[config.mk]
export PLATFORM = ihp-sg13g2
export DESIGN_NAME = wam_game_engine
export DESIGN_NICKNAME = d
export VERILOG_FILES = /design/src/rtl/wam_pkg.sv /design/src/rtl/wam_lfsr.sv /design/src/rtl/wam_game_engine.sv
export SDC_FILE = /design/constraint.sdc
export NUM_CORES = 1
export LEC_CHECK = 0
export ABC_CLOCK_PERIOD_IN_PS = 2460
export BUFFER_PORTS_ARGS = -buffer_cell sg13g2_buf_2
export CAP_MARGIN = 5
export CORE_MARGIN = 20
export CORE_UTILIZATION = 60
export CTS_CLUSTER_SIZE = 5
export DETAILED_ROUTE_END_ITERATION = 8
export HOLD_SLACK_MARGIN = 0.06
export PLACE_DENSITY = 0.85
export SYNTH_ARGS = -nofsm -noshare
export SYNTH_HDL_FRONTEND = slang
export SYNTH_SLANG_ARGS = --single-unit
[constraint.sdc]
create_clock -name clk -period 2.46 [get_ports clk]
set_clock_uncertainty 0.05 [all_clocks]
set_input_delay 0.123 -clock clk [delete_from_list [all_inputs] [get_ports clk]]
set_output_delay 0.123 -clock clk [all_outputs]
set_load 0.005 [all_outputs]
[src/rtl/wam_pkg.sv]
// Shared types and constants for the whack-a-mole game core.
package wam_pkg;

  typedef enum logic [1:0] {
    ST_IDLE = 2'd0,
    ST_GAP  = 2'd1,
    ST_SHOW = 2'd2,
    ST_DONE = 2'd3
  } wam_state_e;

  localparam logic [1:0] MODE_NORMAL = 2'd0;
  localparam logic [1:0] MODE_TIMED  = 2'd1;
  localparam logic [1:0] MODE_DEATH  = 2'd2;
  localparam logic [1:0] MODE_CONT   = 2'd3;

  localparam logic [5:0] FLICKS_STD = 6'd25;
  localparam logic [5:0] FLICKS_EXT = 6'd50;
  localparam int         CONT_STEP  = 8;

  function automatic logic [3:0] gap_ticks(input logic [1:0] lvl);
    case (lvl)
      2'd0:    return 4'd8;
      2'd1:    return 4'd4;
      2'd2:    return 4'd2;
      default: return 4'd1;
    endcase
  endfunction

  function automatic logic [3:0] on_ticks(input logic [1:0] lvl);
    case (lvl)
      2'd0:    return 4'd8;
      2'd1:    return 4'd4;
      2'd2:    return 4'd4;
      default: return 4'd2;
    endcase
  endfunction

  // Maximal-length Galois feedback masks (right-shifting form).
  function automatic logic [63:0] lfsr_taps(input int w);
    case (w)
      4:       return 64'h0000_000C;
      5:       return 64'h0000_0014;
      6:       return 64'h0000_0030;
      7:       return 64'h0000_0060;
      8:       return 64'h0000_00B8;
      10:      return 64'h0000_0240;
      12:      return 64'h0000_0E08;
      20:      return 64'h0009_0000;
      24:      return 64'h00E1_0000;
      32:      return 64'hA300_0000;
      default: return 64'h0000_B400;
    endcase
  endfunction

endpackage

[src/rtl/wam_lfsr.sv]
// Free-running Galois LFSR; loads the seed once on the first request after reset.
module wam_lfsr
  import wam_pkg::*;
#(
  parameter int LFSR_W = 16,
  parameter int OUT_W  = 4
) (
  input  logic              clk,
  input  logic              reset,
  input  logic              load,
  input  logic [LFSR_W-1:0] seed,
  output logic [OUT_W-1:0]  rnd
);

  localparam logic [LFSR_W-1:0] TAPS = LFSR_W'(lfsr_taps(LFSR_W));

  logic [LFSR_W-1:0] state_q;
  logic              seeded_q;

  always_ff @(posedge clk or negedge reset) begin
    if (!reset) begin
      state_q  <= LFSR_W'(1);
      seeded_q <= 1'b0;
    end else if (load && !seeded_q) begin
      // An all-zero state would lock the generator up.
      state_q  <= (seed == '0) ? LFSR_W'(1) : seed;
      seeded_q <= 1'b1;
    end else begin
      state_q  <= {1'b0, state_q[LFSR_W-1:1]} ^ (state_q[0] ? TAPS : '0);
    end
  end

  assign rnd = state_q[OUT_W-1:0];

endmodule

[src/rtl/wam_game_engine.sv]
// Whack-a-mole game core: mole sequencing, timing, scoring and game modes.
// Optional build macro WAM_NO_REPEAT_EN forbids the same mole lighting twice in a row.
module wam_game_engine
  import wam_pkg::*;
#(
  parameter int  NUM_MOLES   = 9,
  parameter int  TICK_DIV    = 12_500_000,
  parameter int  TIMED_TICKS = 240,
  parameter int  LFSR_W      = 16,
  parameter int  SCORE_W     = 7,
  localparam int IDX_W       = $clog2(NUM_MOLES)
) (
  input  logic                 clk,
  input  logic                 reset,
  input  logic                 start,
  input  logic [1:0]           mode,
  input  logic [1:0]           level,
  input  logic                 extended,
  input  logic [LFSR_W-1:0]    seed,
  input  logic                 hit_valid,
  input  logic [IDX_W-1:0]     hit_idx,
  output logic [NUM_MOLES-1:0] lights,
  output logic [SCORE_W-1:0]   score,
  output logic [SCORE_W-1:0]   misses,
  output logic [1:0]           cur_level,
  output logic                 busy,
  output logic                 game_over
);

  localparam int PR_W = (TICK_DIV > 1) ? $clog2(TICK_DIV) : 1;
  localparam int GT_W = $clog2(TIMED_TICKS + 1);

  wam_state_e         state_q, state_d;
  logic [PR_W-1:0]    presc_q;
  logic               tick;
  logic [3:0]         tmr_q;
  logic [GT_W-1:0]    gtick_q;
  logic [5:0]         flicks_q, flick_lim;
  logic [1:0]         mode_q, lvl_q;
  logic               ext_q;
  logic [SCORE_W-1:0] score_q, misses_q;
  logic [IDX_W-1:0]   mole_q, rnd, pick, sel;
  logic               ev_hit, ev_miss, ev_flick, latch, tmr_clr, tmr_inc;

  function automatic logic [SCORE_W-1:0] sat_inc(input logic [SCORE_W-1:0] v);
    return (&v) ? v : v + SCORE_W'(1);
  endfunction

  wam_lfsr #(.LFSR_W(LFSR_W), .OUT_W(IDX_W)) u_lfsr (
    .clk   (clk),
    .reset (reset),
    .load  (start),
    .seed  (seed),
    .rnd   (rnd)
  );

  // Out-of-range candidates fold down by NUM_MOLES; the low bits of the
  // modular difference are already the folded index.
  assign pick = ({1'b0, rnd} >= (IDX_W+1)'(NUM_MOLES)) ? rnd - IDX_W'(NUM_MOLES) : rnd;

`ifdef WAM_NO_REPEAT_EN
  always_comb begin
    sel = pick;
    if (pick == mole_q)
      sel = (pick == IDX_W'(NUM_MOLES - 1)) ? '0 : pick + IDX_W'(1);
  end
`else
  assign sel = pick;
`endif

  assign tick      = (presc_q == PR_W'(TICK_DIV - 1));
  assign flick_lim = ext_q ? FLICKS_EXT : FLICKS_STD;
  assign busy      = (state_q == ST_GAP) || (state_q == ST_SHOW);
  assign game_over = (state_q == ST_DONE);
  assign lights    = (state_q == ST_SHOW) ? (NUM_MOLES'(1) << mole_q) : '0;
  assign score     = score_q;
  assign misses    = misses_q;
  assign cur_level = lvl_q;

  always_ff @(posedge clk or negedge reset) begin
    if (!reset) state_q <= ST_IDLE;
    else        state_q <= state_d;
  end

  always_comb begin
    state_d  = state_q;
    ev_hit   = 1'b0;
    ev_miss  = 1'b0;
    ev_flick = 1'b0;
    latch    = 1'b0;
    tmr_clr  = 1'b0;
    tmr_inc  = 1'b0;
    case (state_q)
      ST_GAP: begin
        if (tick) begin
          if (tmr_q == gap_ticks(lvl_q) - 4'd1) begin
            latch   = 1'b1;
            tmr_clr = 1'b1;
            state_d = ST_SHOW;
          end else begin
            tmr_inc = 1'b1;
          end
        end
      end
      ST_SHOW: begin
        // A correct hit wins over a simultaneous timeout.
        if (hit_valid && hit_idx == mole_q) begin
          ev_hit   = 1'b1;
          ev_flick = 1'b1;
          tmr_clr  = 1'b1;
          state_d  = ST_GAP;
        end else if (tick && tmr_q == on_ticks(lvl_q) - 4'd1) begin
          ev_miss  = 1'b1;
          ev_flick = 1'b1;
          tmr_clr  = 1'b1;
          state_d  = (mode_q == MODE_DEATH) ? ST_DONE : ST_GAP;
        end else begin
          if (hit_valid) begin
            ev_miss = 1'b1;
            if (mode_q == MODE_DEATH) state_d = ST_DONE;
          end
          if (tick) tmr_inc = 1'b1;
        end
      end
      default: ;
    endcase
    if (ev_flick && mode_q != MODE_TIMED && (flicks_q + 6'd1) == flick_lim)
      state_d = ST_DONE;
    if (busy && tick && mode_q == MODE_TIMED && gtick_q == GT_W'(TIMED_TICKS - 1))
      state_d = ST_DONE;
    if (start)
      state_d = ST_GAP;
  end

  always_ff @(posedge clk or negedge reset) begin
    if (!reset) begin
      presc_q  <= '0;
      tmr_q    <= '0;
      gtick_q  <= '0;
      flicks_q <= '0;
      mode_q   <= MODE_NORMAL;
      lvl_q    <= 2'd0;
      ext_q    <= 1'b0;
      score_q  <= '0;
      misses_q <= '0;
    end else begin
      presc_q <= (start || tick) ? '0 : presc_q + PR_W'(1);
      if (start) begin
        tmr_q    <= '0;
        gtick_q  <= '0;
        flicks_q <= '0;
        score_q  <= '0;
        misses_q <= '0;
        mode_q   <= mode;
        ext_q    <= extended;
        lvl_q    <= (mode == MODE_CONT) ? 2'd0 : level;
      end else begin
        if (tmr_clr)      tmr_q <= '0;
        else if (tmr_inc) tmr_q <= tmr_q + 4'd1;
        if (busy && tick) gtick_q <= gtick_q + GT_W'(1);
        if (ev_flick)     flicks_q <= flicks_q + 6'd1;
        if (ev_miss)      misses_q <= sat_inc(misses_q);
        if (ev_hit) begin
          score_q <= sat_inc(score_q);
          // score_q still holds the pre-hit count, so this fires on every CONT_STEP-th hit.
          if (mode_q == MODE_CONT && score_q[2:0] == 3'(CONT_STEP - 1) && lvl_q != 2'd3)
            lvl_q <= lvl_q + 2'd1;
        end
      end
    end
  end

  always_ff @(posedge clk) begin
    if (latch) mole_q <= sel;
  end

endmodule

=== After elaboration in Yosys (flattened, before gate mapping) ===
Index checks and enable logic that the tools add are counted.

* Logic and storage cells: 139
* Flip-flop bits (word level): 84
* Output and inout bits: 27
* Input bits: 29

* Reductions and logical operators: 29
* Bitwise gates (word level): 1
* Add/subtract/negate cells: 10
* Mux-type cells: 60
* Eq/ne operators: 24
* $lt $le $gt $ge: 1
* Shift-type cells: 1

{| class="wikitable"
|+ Operators by type and width
! kind !! count
|-
| 16-bit 2-to-1 mux || 3
|-
| 7-bit 2-to-1 mux || 6
|-
| 4-bit 2-to-1 mux || 8
|-
| 2-bit 2-to-1 mux || 14
|-
| 24-bit by 1-bit adder with 24-bit output (second input constant) || 1
|-
| 24-bit equality test (second input constant) || 1
|-
| 24-bit 2-to-1 mux || 1
|-
| 6-bit 2-to-1 mux || 3
|-
| 1-bit 2-to-1 mux || 17
|-
| 16-bit zero test || 1
|-
| 8-bit 2-to-1 mux || 2
|-
| 15-bit by 16-bit XOR with 16-bit output || 1
|-
| 7-bit by 1-bit adder with 7-bit output (second input constant) || 2
|-
| 7-bit AND reduction || 2
|-
| 2-bit equality test (second input constant) || 6
|-
| 4-bit equality test || 3
|-
| 4-bit one-hot mux with 3 select lines || 1
|-
| 1-bit logical AND || 10
|-
| 2-bit nonzero test || 5
|-
| 9-bit 2-to-1 mux || 1
|-
| 1-bit by 4-bit << shifter with 9-bit output (first input constant) || 1
|-
| 8-bit by 1-bit adder with 8-bit output (second input constant) || 1
|-
| 8-bit equality test (second input constant) || 1
|-
| 4-bit one-hot mux with 2 select lines || 1
|-
| 25 further kinds || 34
|}

=== Longest topological paths before layout ===
Gate-level depths: netlist of the first run.

* Depth after elaboration: 16
* Gate-level depth with buffers: 8
* Mapped depth without buffers: 6

=== By module ===
A second synthesis of the first run with hierarchy kept.

* Cell total of the unflattened synthesis: 496
* Area total of the unflattened synthesis: 8344.3 µm²

{| class="wikitable"
|+ By module, submodules not included
! module !! area each (µm²) !! times used !! seq. area each (µm²) !! cells each
|-
| wam_game_engine || 6999.8 || 1 || 3282.2 || 440
|-
| wam_lfsr || 1344.5 || 1 || 832.8 || 56
|}

=== Least setup slack after synthesis of the first run ===
OpenSTA, ideal clock, no wires.

* Path kind: flip-flop to flip-flop
* Start point: reg presc_q[8]
* End point: reg misses_q[3], in the netlist misses[3]
* Clock period less this slack: 1.530 ns
* Cell stages (with the launch flop): 9
* Library setup time: 0.122 ns
* Path buffers: 2
* Path slack: 0.930 ns
* Data arrival time: 1.358 ns
* Cells stage by stage: dfrbpq_1 -> nand2b_1 -> or4_1 -> buf_2 -> nor4_2 -> a21o_1 -> buf_4 -> and4_1 -> mux2_1

* Longest elaborated chain between the ends: 7

{| class="wikitable"
|+ Ends and longest elaborated chain
! what !! RTL line !! source
|-
| start, declared || wam_game_engine.sv:34 || <nowiki>logic [PR_W-1:0] presc_q;</nowiki>
|-
| start signal, assigned || wam_game_engine.sv:147 || <nowiki>presc_q <= (start || tick) ? '0 : presc_q + PR_W'(1);</nowiki>
|-
| 24-bit equality test || wam_game_engine.sv:71 || <nowiki>assign tick = (presc_q == PR_W'(TICK_DIV - 1));</nowiki>
|-
| 1-bit logical AND || wam_game_engine.sv:112 || <nowiki>end else if (tick && tmr_q == on_ticks(lvl_q) - 4'd1) begin</nowiki>
|-
| 1-bit 2-to-1 mux || wam_game_engine.sv:112 ||
|-
| 1-bit 2-to-1 mux || wam_game_engine.sv:107 || <nowiki>if (hit_valid && hit_idx == mole_q) begin</nowiki>
|-
| 1-bit 2-to-1 mux || wam_game_engine.sv:93 || <nowiki>case (state_q)</nowiki>
|-
| 2-bit nonzero test (no source line) || - ||
|-
| 2-bit AND reduction (no source line) || - ||
|-
| end signal, assigned || wam_game_engine.sv:162 || <nowiki>if (ev_miss) misses_q <= sat_inc(misses_q);</nowiki>
|-
| end, declared || wam_game_engine.sv:41 || <nowiki>logic [SCORE_W-1:0] score_q, misses_q;</nowiki>
|}

Every way passes these cells.
A chain may end at the register's enable or synchronous reset.

=== Worst setup path in the final report of the first run ===
* Start point: reg presc_q[11]
* End point: reg gtick_q[6]

* Longest elaborated chain between the ends: 3

{| class="wikitable"
|+ Ends and longest elaborated chain
! what !! RTL line !! source
|-
| 24-bit equality test || wam_game_engine.sv:71 ||
|-
| 1-bit logical AND || wam_game_engine.sv:160 || <nowiki>if (busy && tick) gtick_q <= gtick_q + GT_W'(1);</nowiki>
|-
| 2-bit nonzero test (no source line) || - ||
|-
| end signal, assigned || wam_game_engine.sv:160 ||
|-
| end, declared || wam_game_engine.sv:37 || <nowiki>logic [GT_W-1:0] gtick_q;</nowiki>
|}

Every way passes these cells.

==> results.ini, run 1 <==
[timing]
period_share_pct = 75.7
drv_fanout = 1
tns_ps = 0
fmax_mhz = 537
fin_crit_ps = 1860
setup_viol = 0
worstMarginPinSlew_ps = 402
finalMaxSlewViolations = 0
slew_headroom_pct = 84.0
whs_ps = 148
grt_setup_unrepaired = false
hold_viol = 0

[logic_synthesis]
synth_top_area_share_pct = 49.0
synth_top_area_cell = dfrbpq_1
ys_seq_area_share_pct = 49.0
synth_comb_area_leader = simple AND/OR/NAND/NOR gates
yosysUniqueCellTypes = 33
synth_compound_area_share_pct = 6.35
synth_cells = 503
synth-simple-area-share_pct = 26.1
synth_flop_cell = dfrbpq_1
ys_ff_latch = 84
synth_mux_area_share_pct = 5.40
synth.avg_cell_area_um2 = 16.7
yosys.area_share.xor_xnor_pct = 7.78
synth_area_um2 = 8400
synth.area.top_cells = dfrbpq_1, nor2_1, mux2_1, xnor2_1, xor2_1
yosysWarningCount = 1

[worst_hold_path]
hold_path_class = in -> reg
min_to = misses[6]$_DFFE_PN0P_
hold_depth = 4
min-delay-start = hit_valid

[place]
placed_area_um2 = 8820
dp_cells = 555
port-buffer-count = 55
hpwl_mm = 11.5
routabilityCongestion = 0.533

[critical_path]
critical_path_required_ps = 2610
reg2reg_from = presc_q[11]$_DFF_PN0_
reg2reg_depth = 6
crit_type = reg -> reg
cp-end-kind = flop
crit_fanout = 8
r2r_slack_ps = 600
r2r_end = gtick_q[6]$_DFFE_PN0P_
start_kind = flop
timing.critical_path.arrival_ps = 2010

[pwr]
p_per_area_nw_per_um2 = 334
ir_drop_v = 0.00579
p_leak_uw = 0.294

[drt]
wl_mm = 15.3
drt_pre_antenna_iters = 4
ant_nets = 0
wl_metal3_mm = 5.84
drt-metal2-wl_mm = 8.87
wl_metal4_um = 600
num_vias = 3868
vias_per_cell = 6.35
wire_per_inst_um = 25.1
routed.top_layer = Metal4
drc = 0
drt_iter0_drc = 241

[final_layout]
final_cells = 609
syn_to_final_growth_pct = 15.4
finish.instance_area_um2 = 9690
nNetsFinal = 628
antenna_cells = 0
drive_gt1_share_pct = 13.0
final_core_util_pct = 72.3

[global_route]
antenna_found_initial = 0
grt_pass1_vias = 3716
grt_remaining_overflow = 0
grt_pass1_wl_mm = 24.3
grt_use_total_pct = 8.51
grt_max_degree = 17

[floorplan]
die_area_um2 = 25100
start_util_pct = 62.7
die_x_um = 158
ios = 56
rows = 30
die_h_um = 158
nWellTaps = 0
core_area_um2 = 13400

[outcome]
violations = fanout limit
status = finished, violations left

[clocking]
cts_tree = built
postCtsSetupBuffers = 0
numCtsBuffers = 17
cts_max_level = 4
clock_sinks = 84
cts_root_buf = buf_4
clk_pin_slew_ps = 40
clock_path_buffers = 2
insertion_delay_ps = 340

[flow_run]
cap_violations = 0

==> routing by layer <==
metal	vias to the layer above	track usage (%)
Metal3	135	11.5
Metal2	1758	23.9
Metal1	1975	-
Metal5	-	0
Metal4	0	0.130
==> worst max-delay path, cell delays in order (launching register included) <==
cell	delay, ps
dfrbpq_1	220
nand4_1	200
nand2b_2	200
nor4_2	390
nand4_1	350
or3_1	220
a21oi_1	100
==> power by group <==
part / internal (uW) / switching (uW)
clock: 505 / 369
combinational: 148 / 116
sequential: 2040 / 59.4
total: 2690 / 544
==> how the worst max path moves through the flow <==
stage	startpoint	end	slack (ps)	cells past startpoint
after floorplan	presc_q[8]$_DFF_PN0_	misses[3]$_DFFE_PN0P_	930	8
after global placement	presc_q[11]$_DFF_PN0_	gtick_q[7]$_DFFE_PN0P_	770	6
final	presc_q[11]$_DFF_PN0_	gtick_q[6]$_DFFE_PN0P_	600	6
after detailed placement	presc_q[11]$_DFF_PN0_	gtick_q[6]$_DFFE_PN0P_	610	6
after CTS	presc_q[11]$_DFF_PN0_	gtick_q[6]$_DFFE_PN0P_	610	6
after global routing	presc_q[0]$_DFF_PN0_	presc_q[21]$_DFF_PN0_	430	6
==> layout make-up <==
class / instances / area [um^2]
clock buffers: 17 / 392
fillers: 572 / 3700
inverters: 27 / 147
tie cells: 4 / 29.0
clock inverters: 12 / 65.3
flip-flops and latches: 84 / 4120
repair buffers: 108 / 1110
multi-input cells: 357 / 3830
==> metrics by stage <==
stage	power [uW]	worst slack [ps]
floorplan	2270	930
global placement	2340	773
detailed placement	2350	614
CTS	3240	611
global route	3330	434
finish	3230	598
==> cells by family (layout without fill, tap and decap cells) <==
group                  count (synthesis)  count (layout)
XOR/XNOR                              45              45
multiplexers                          25              25
flip-flops                            84              84
AO/OA/AOI/OAI                         53              53
AND/OR/NAND/NOR                      234             234
buffers and inverters                 61             164
other                                  1               4
==> what timing repair did <==
action | CTS | global route
hold buffers | 25 | 0
endpoints found under the setup margin | 0 | 0
gates resized for setup | 0 | 0
endpoints found under the hold margin | 28 | 0
==> Yosys cell counts, types with 12 or more instances <==
library cell	count
a21oi_1	23
and2_1	14
buf_1	26
dfrbpq_1	84
inv_1	27
mux2_1	25
nand2_1	26
nand3_1	14
nand4_1	15
nor2_1	71
nor2b_1	12
nor3_1	21
nor4_1	14
o21ai_1	18
xnor2_1	24
xor2_1	21
==> flip-flops by register name (all words and copies together) (netlist names), 2 cells and up <==
signal          count
flicks_q            6
mode_q              2
u_lfsr.state_q     16
tmr_q               4
misses              7
cur_level           2
score               7
gtick_q             8
mole_q              4
presc_q            24
state_q             2
==> cell usage in the layout (no fill, tap or decap) <==
master | Yosys | layout
dfrbpq_1 | 84 | 84
nor2_1 | 71 | 71
buf_2 | 3 | 55
inv_1 | 27 | 39
buf_1 | 26 | 28
nand2_1 | 26 | 26
mux2_1 | 25 | 25
dlygate4sd3_1 | 0 | 25
xnor2_1 | 24 | 24
a21oi_1 | 23 | 23
nor3_1 | 21 | 21
xor2_1 | 21 | 21
o21ai_1 | 18 | 18
buf_8 | 1 | 16
nand4_1 | 15 | 15
nor4_1 | 14 | 14
nand3_1 | 14 | 14
and2_1 | 14 | 14
nor2b_1 | 12 | 12
nand2b_1 | 11 | 11
and3_1 | 8 | 8
and4_1 | 6 | 6
a221oi_1 | 6 | 6
or4_1 | 5 | 5
nor4_2 | 5 | 5
a21o_1 | 5 | 5
nand3b_1 | 4 | 4
or3_1 | 4 | 4
tiehi | 1 | 4
or2_1 | 2 | 2
nand2b_2 | 1 | 1
nand2_2 | 1 | 1
a22oi_1 | 1 | 1
buf_4 | 4 | 1
Power figures use the tool's default switching activity.
==> run 2: changes to the inputs <==
--- a/config.mk
+++ b/config.mk
@@ -5,15 +5,15 @@
 export SDC_FILE = /design/constraint.sdc
 export NUM_CORES = 1
 export LEC_CHECK = 0
-export ABC_CLOCK_PERIOD_IN_PS = 2460
+export ABC_CLOCK_PERIOD_IN_PS = 1930
 export BUFFER_PORTS_ARGS = -buffer_cell sg13g2_buf_2
 export CAP_MARGIN = 5
 export CORE_MARGIN = 20
-export CORE_UTILIZATION = 60
+export CORE_UTILIZATION = 59
 export CTS_CLUSTER_SIZE = 5
 export DETAILED_ROUTE_END_ITERATION = 8
 export HOLD_SLACK_MARGIN = 0.06
-export PLACE_DENSITY = 0.85
+export PLACE_DENSITY = 0.83
 export SYNTH_ARGS = -nofsm -noshare
 export SYNTH_HDL_FRONTEND = slang
 export SYNTH_SLANG_ARGS = --single-unit
==> constraint.sdc (replaced) <==
create_clock -name clk -period 1.93 [get_ports clk]
set_clock_uncertainty 0.05 [all_clocks]
set_input_delay 0.0965 -clock clk [delete_from_list [all_inputs] [get_ports clk]]
set_output_delay 0.0965 -clock clk [all_outputs]
set_load 0.005 [all_outputs]
==> results.ini, run 2 (synthesis results as in run 1) <==
[clocking]
cts_tree = built
clk_pin_slew_ps = 40
insertion_delay_ps = 330
numCtsBuffers = 17
cts_max_level = 4
cts.repair.resized = 0
postCtsHoldBufs = 29
postCtsSetupBuffers = 0
cts_root_buf = buf_4
clock_sinks = 84
clock_path_buffers = 2

[timing]
slew_headroom_pct = 85.3
hold_viol = 0
period_share_pct = 89.5
finalMaxSlewViolations = 0
drv_fanout = 1
fin_crit_ps = 1730
grt_setup_unrepaired = false
tns_ps = 0
fmax_mhz = 579
worstMarginPinSlew_ps = 369
whs_ps = 124
setup_viol = 0

[global_route]
antenna_found_initial = 0
grt_util_metal2_pct = 23.0
grt_pass1_wl_mm = 24.8
grt_pass1_vias = 3961
grt_max_degree = 17
top_usage_layer = Metal2
use_metal4_pct = 0.107
grt_use_total_pct = 8.30
grt.metal3_usage_pct = 11.5
grt_remaining_overflow = 0

[critical_path]
cpMaxStageDelayCell = nand4_1
reg2reg_depth = 6
cpMostUsedCell = nand4_1
reg2reg_from = presc_q[1]$_DFF_PN0_
r2r_end = presc_q[21]$_DFF_PN0_
cp-end-kind = flop
path_cells = nand4_1 > nor4_2 > nand4_1 > nor4_1 > xnor2_1 > nor2_1
slowest_delay_ps = 390
critical_path_required_ps = 2090
r2r_slack_ps = 200
timing.critical_path.arrival_ps = 1890
crit_fanout = 6
start_kind = flop
crit_type = reg -> reg

[floorplan]
die_x_um = 159
rows = 30
core_area_um2 = 13500
nWellTaps = 0
start_util_pct = 62.2
die_h_um = 159
die_area_um2 = 25400
ios = 56

[worst_hold_path]
hold_depth = 4
min-delay-start = hit_valid
min_to = misses[1]$_DFFE_PN0P_
hold_path_class = in -> reg

[pwr]
ir_drop_v = 0.00433
p_per_area_nw_per_um2 = 424
p_sw_uw = 699
p_comb_share_pct = 9.0
pwr-share-clk_pct = 26.6
p_sw_share_pct = 16.8
internal_power_uw = 3460
pwr-share-seq_pct = 64.4
p_leak_uw = 0.295

[drt]
drc = 0
ant_nets = 0
wl_mm = 15.3
wire_per_inst_um = 24.6
drt_iter0_drc = 184
num_vias = 3926
vias_per_cell = 6.33
drt_pre_antenna_iters = 4

[final_layout]
final_core_util_pct = 72.6
reg_top3 = presc_q x24, u_lfsr.state_q x16, gtick_q x8
syn_to_final_growth_pct = 16.8
nNetsFinal = 639
final_cell_mix = dfrbpq_1, nor2_1, buf_2
regMostFlops = presc_q
drive_gt1_share_pct = 12.7
largest_reg_flops = 24
finish.instance_area_um2 = 9800
antenna_cells = 0
layout_commonest_cell = dfrbpq_1

[outcome]
violations = fanout limit
status = finished, violations left

[place]
routabilityCongestion = 0.519
placed_area_um2 = 8870
hpwl_mm = 11.2
port-buffer-count = 55

[flow_run]
cap_violations = 0

==> run 2: area by class of cell <==
class | count | area, um^2
Sequential cell | 84 | 4120
Multi-Input combinational cell | 357 | 3830
Fill cell | 583 | 3700
Timing Repair Buffer | 119 | 1230
Clock buffer | 17 | 392
Inverter | 27 | 147
Clock inverter | 12 | 65.3
Tie cell | 4 | 29.0
==> run 2: worst max-delay path by stage <==
stage	start	end	slack [ps]
after CTS	presc_q[11]$_DFF_PN0_	gtick_q[7]$_DFFE_PN0P_	230
after floorplan	presc_q[8]$_DFF_PN0_	misses[3]$_DFFE_PN0P_	400
after global placement	presc_q[11]$_DFF_PN0_	gtick_q[7]$_DFFE_PN0P_	310
after global routing	presc_q[1]$_DFF_PN0_	presc_q[21]$_DFF_PN0_	70
final	presc_q[1]$_DFF_PN0_	presc_q[21]$_DFF_PN0_	200
after detailed placement	presc_q[11]$_DFF_PN0_	gtick_q[7]$_DFFE_PN0P_	250
==> run 2: critical path: cells and delay by family, from the launching register on <==
family / cells / cell delay (ps)
flops: 1 / 230
simple gates: 5 / 1180
xor+xnor: 1 / 150
==> run 2: per-stage QoR <==
stage          power, uW  setup WS (ps)  std cells
2_1_floorplan       2890            400        506
3_3_place_gp        2980            311        562
3_5_place_dp        3010            252        562
4_1_cts             4180            233        620
5_1_grt             4300           74.8        620
6_report            4160            202        620
==> run 2: power groups by stage <==
stage,logic [uW],registers [uW],clock network (uW)
CTS,372,2680,1130
finish,375,2680,1110
detailed placement,308,2700,0
global route,415,2690,1200
global placement,293,2690,0
floorplan,228,2660,0
==> run 2: layer usage <==
layer / part of all wire, % / routed length [um]
Metal5: 0 / 0
Metal3: 40 / 6040
Metal4: 4.2 / 647
Metal2: 56 / 8580
==> run 3: changes to the inputs <==
--- a/config.mk
+++ b/config.mk
@@ -5,11 +5,12 @@
 export SDC_FILE = /design/constraint.sdc
 export NUM_CORES = 1
 export LEC_CHECK = 0
+export ABC_AREA = 1
 export ABC_CLOCK_PERIOD_IN_PS = 1930
 export BUFFER_PORTS_ARGS = -buffer_cell sg13g2_buf_2
 export CAP_MARGIN = 5
 export CORE_MARGIN = 20
-export CORE_UTILIZATION = 59
+export CORE_UTILIZATION = 58
 export CTS_CLUSTER_SIZE = 5
 export DETAILED_ROUTE_END_ITERATION = 8
 export HOLD_SLACK_MARGIN = 0.06
==> results.ini, run 3 <==
[outcome]
status = finished, violations left
violations = fanout limit

[drt]
ant_nets = 0
drt_pre_antenna_iters = 4
num_vias = 4127
wire_per_inst_um = 24.5
drt_iter0_drc = 265
vias_per_cell = 6.31
wl_mm = 16.0
drc = 0

[logic_synthesis]
synth-simple-area-share_pct = 30.1
synthTopCellsByCount = nor2_1, dfrbpq_1, inv_1
synth_cells = 527
synth.avg_cell_area_um2 = 15.0
synth_flop_cell = dfrbpq_1
synth_compound_area_share_pct = 7.45
synth_top_area_share_pct = 52.0
yosysWarningCount = 1
synth_mux_area_share_pct = 2.06
yosys.area_share.xor_xnor_pct = 2.02
synth.area.top_cells = dfrbpq_1, nor2_1, nor3_1, nand2_1, inv_1
ys_seq_area_share_pct = 52.0
post-synth-top-count-cell = nor2_1
synth_comb_area_leader = simple AND/OR/NAND/NOR gates
ys_ff_latch = 84
synth_area_um2 = 7910
synth_top_area_cell = dfrbpq_1
yosysUniqueCellTypes = 31

[floorplan]
core_area_um2 = 13200
die_area_um2 = 24600
nWellTaps = 0
rows = 30
die_h_um = 157
die_x_um = 157
ios = 56
start_util_pct = 59.8

[critical_path]
reg2reg_from = presc_q[2]$_DFF_PN0_
cp_top_family = simple AND/OR/NAND/NOR gates
cpMaxStageDelayCell = nand4_1
timing.critical_path.arrival_ps = 1930
start_kind = flop
path_cells = inv_8 > nor3_2 > nand4_1 > nor3_2 > nand4_1 > nor3_2 > buf_2 > a21oi_1 > nor3_1
critical_path_required_ps = 2080
slowest_delay_ps = 250
crit_buf_inv = 2
crit_fanout = 6
cp-end-kind = flop
cpMostUsedCell = nor3_2
startpoint = presc_q[2]$_DFF_PN0_
crit_type = reg -> reg

[final_layout]
largest_reg_flops = 24
num-fill-cells = 581
drive_gt1_share_pct = 13.6
layout_commonest_cell = nor2_1
antenna_cells = 0
final_core_util_pct = 70.9
final_cell_mix = nor2_1, dfrbpq_1, inv_1
nNetsFinal = 673
regMostFlops = presc_q
register_area_um2 = 4120
reg_top3 = presc_q x24, u_lfsr.state_q x16, gtick_q x8
multi_input_area_um2 = 3300
syn_to_final_growth_pct = 18.5

[pwr]
p_leak_uw = 0.302
ir_drop_v = 0.00498
p_per_area_nw_per_um2 = 463

[global_route]
top_usage_layer = Metal2
grt_pass1_vias = 4033
grt_pass1_wl_mm = 25.6
grt.metal3_usage_pct = 13.6
grt_max_degree = 17
grt_remaining_overflow = 0
use_metal4_pct = 0.151
grt_util_metal2_pct = 23.9
antenna_found_initial = 0
grt_use_total_pct = 9.09

[timing]
finalMaxSlewViolations = 0
hold_viol = 0
fin_crit_ps = 1780
worstMarginPinSlew_ps = 293
fmax_mhz = 563
drv_fanout = 1
whs_ps = 90.9
tns_ps = 0
period_share_pct = 92.1
setup_viol = 0
grt_setup_unrepaired = false
slew_headroom_pct = 88.3

[clocking]
cts_tree = built
clock_sinks = 84
cts_root_buf = buf_4
clock_path_buffers = 2
insertion_delay_ps = 340
cts_max_level = 4
clk_pin_slew_ps = 40
numCtsBuffers = 17

[place]
routabilityCongestion = 0.552
hpwl_mm = 11.5
port-buffer-count = 55

[flow_run]
cap_violations = 0

[worst_hold_path]
hold_path_class = in -> async

[run 3: changes by cell type after synthesis, moves of 7 or more]
cell and change:
xor2_1 -16, nor2_1 +14, and2_1 -9, inv_1 +39, nor3_1 +32, xnor2_1 -18
nand3_1 +9, nand2_1 +28, mux2_1 -16, a21oi_1 +7, buf_1 -17, o21ai_1 +13
[run 3: stage by stage]
stage / cells / total power, uW / setup WS, ps / cell area [um^2]
after global placement: 599 / 3190 / 245 / 8520
final: 654 / 4340 / 152 / 9380
after floorplan: 530 / 3030 / 436 / 7940
after CTS: 651 / 4340 / 165 / 9350
after detailed placement: 599 / 3220 / 185 / 8520
after global routing: 654 / 4490 / 2.03 / 9380
[run 3: cells by family after synthesis]
kind of cell           count (synthesis)
AO/OA/AOI/OAI                         64
XOR/XNOR                              11
buffers and inverters                 81
flip-flops                            84
multiplexers                           9
other                                  1
AND/OR/NAND/NOR                      277
[run 3: path summary, 6_finish.rpt]
path	to	slack, ps	cells after the start
min in group clk	misses[0]$_DFFE_PN0P_	110	5
setup reg to reg	presc_q[19]$_DFF_PN0_	150	9
hold / removal	misses[0]$_DFFE_PN0P_	90	2
setup / recovery	presc_q[19]$_DFF_PN0_	150	9
hold reg to reg	u_lfsr.seeded_q$_DFFE_PN0P_	240	1
max in group asynchronous	gtick_q[3]$_DFFE_PN0P_	1340	3
[run 3: routing by layer]
layer	vias to the layer above	routed length [um]
Metal4	0	845
Metal5	-	0
Metal2	1897	8440
Metal3	166	6760
Metal1	2064	-
[run 3: layout make-up]
type                       instances  share of cell area [%]
inverter                          70                    4.26
tie                                4                   0.309
clock inverter                    12                   0.696
multi-input combinational        361                    35.2
timing repair buffer             106                    11.5
clock buffer                      17                    4.18
sequential                        84                    43.9
[run 3: power by group]
| group | switching, uW | internal [uW] | total (uW) |
|---|---|---|---|
| Clock | 464 | 644 | 1110 |
| Combinational | 272 | 230 | 503 |
| Sequential | 93.7 | 2640 | 2730 |
| Total | 830 | 3510 | 4340 |
[run 3: repair_timing]
item | 4_1_cts | 5_1_grt
endpoints found under the hold margin | 28 | 0
gates resized for setup | 0 | 1
setup endpoints to repair | 0 | 3
setup buffers | 0 | 3
hold buffers | 23 | 0
[run 3: worst reg2reg max path: cells and delay by family (launching register included)]
kind,cells,stage delay (ps)
AO/OA/AOI/OAI,1,60
buffers and inverters,2,180
flip-flops,1,240
AND/OR/NAND/NOR,6,1120
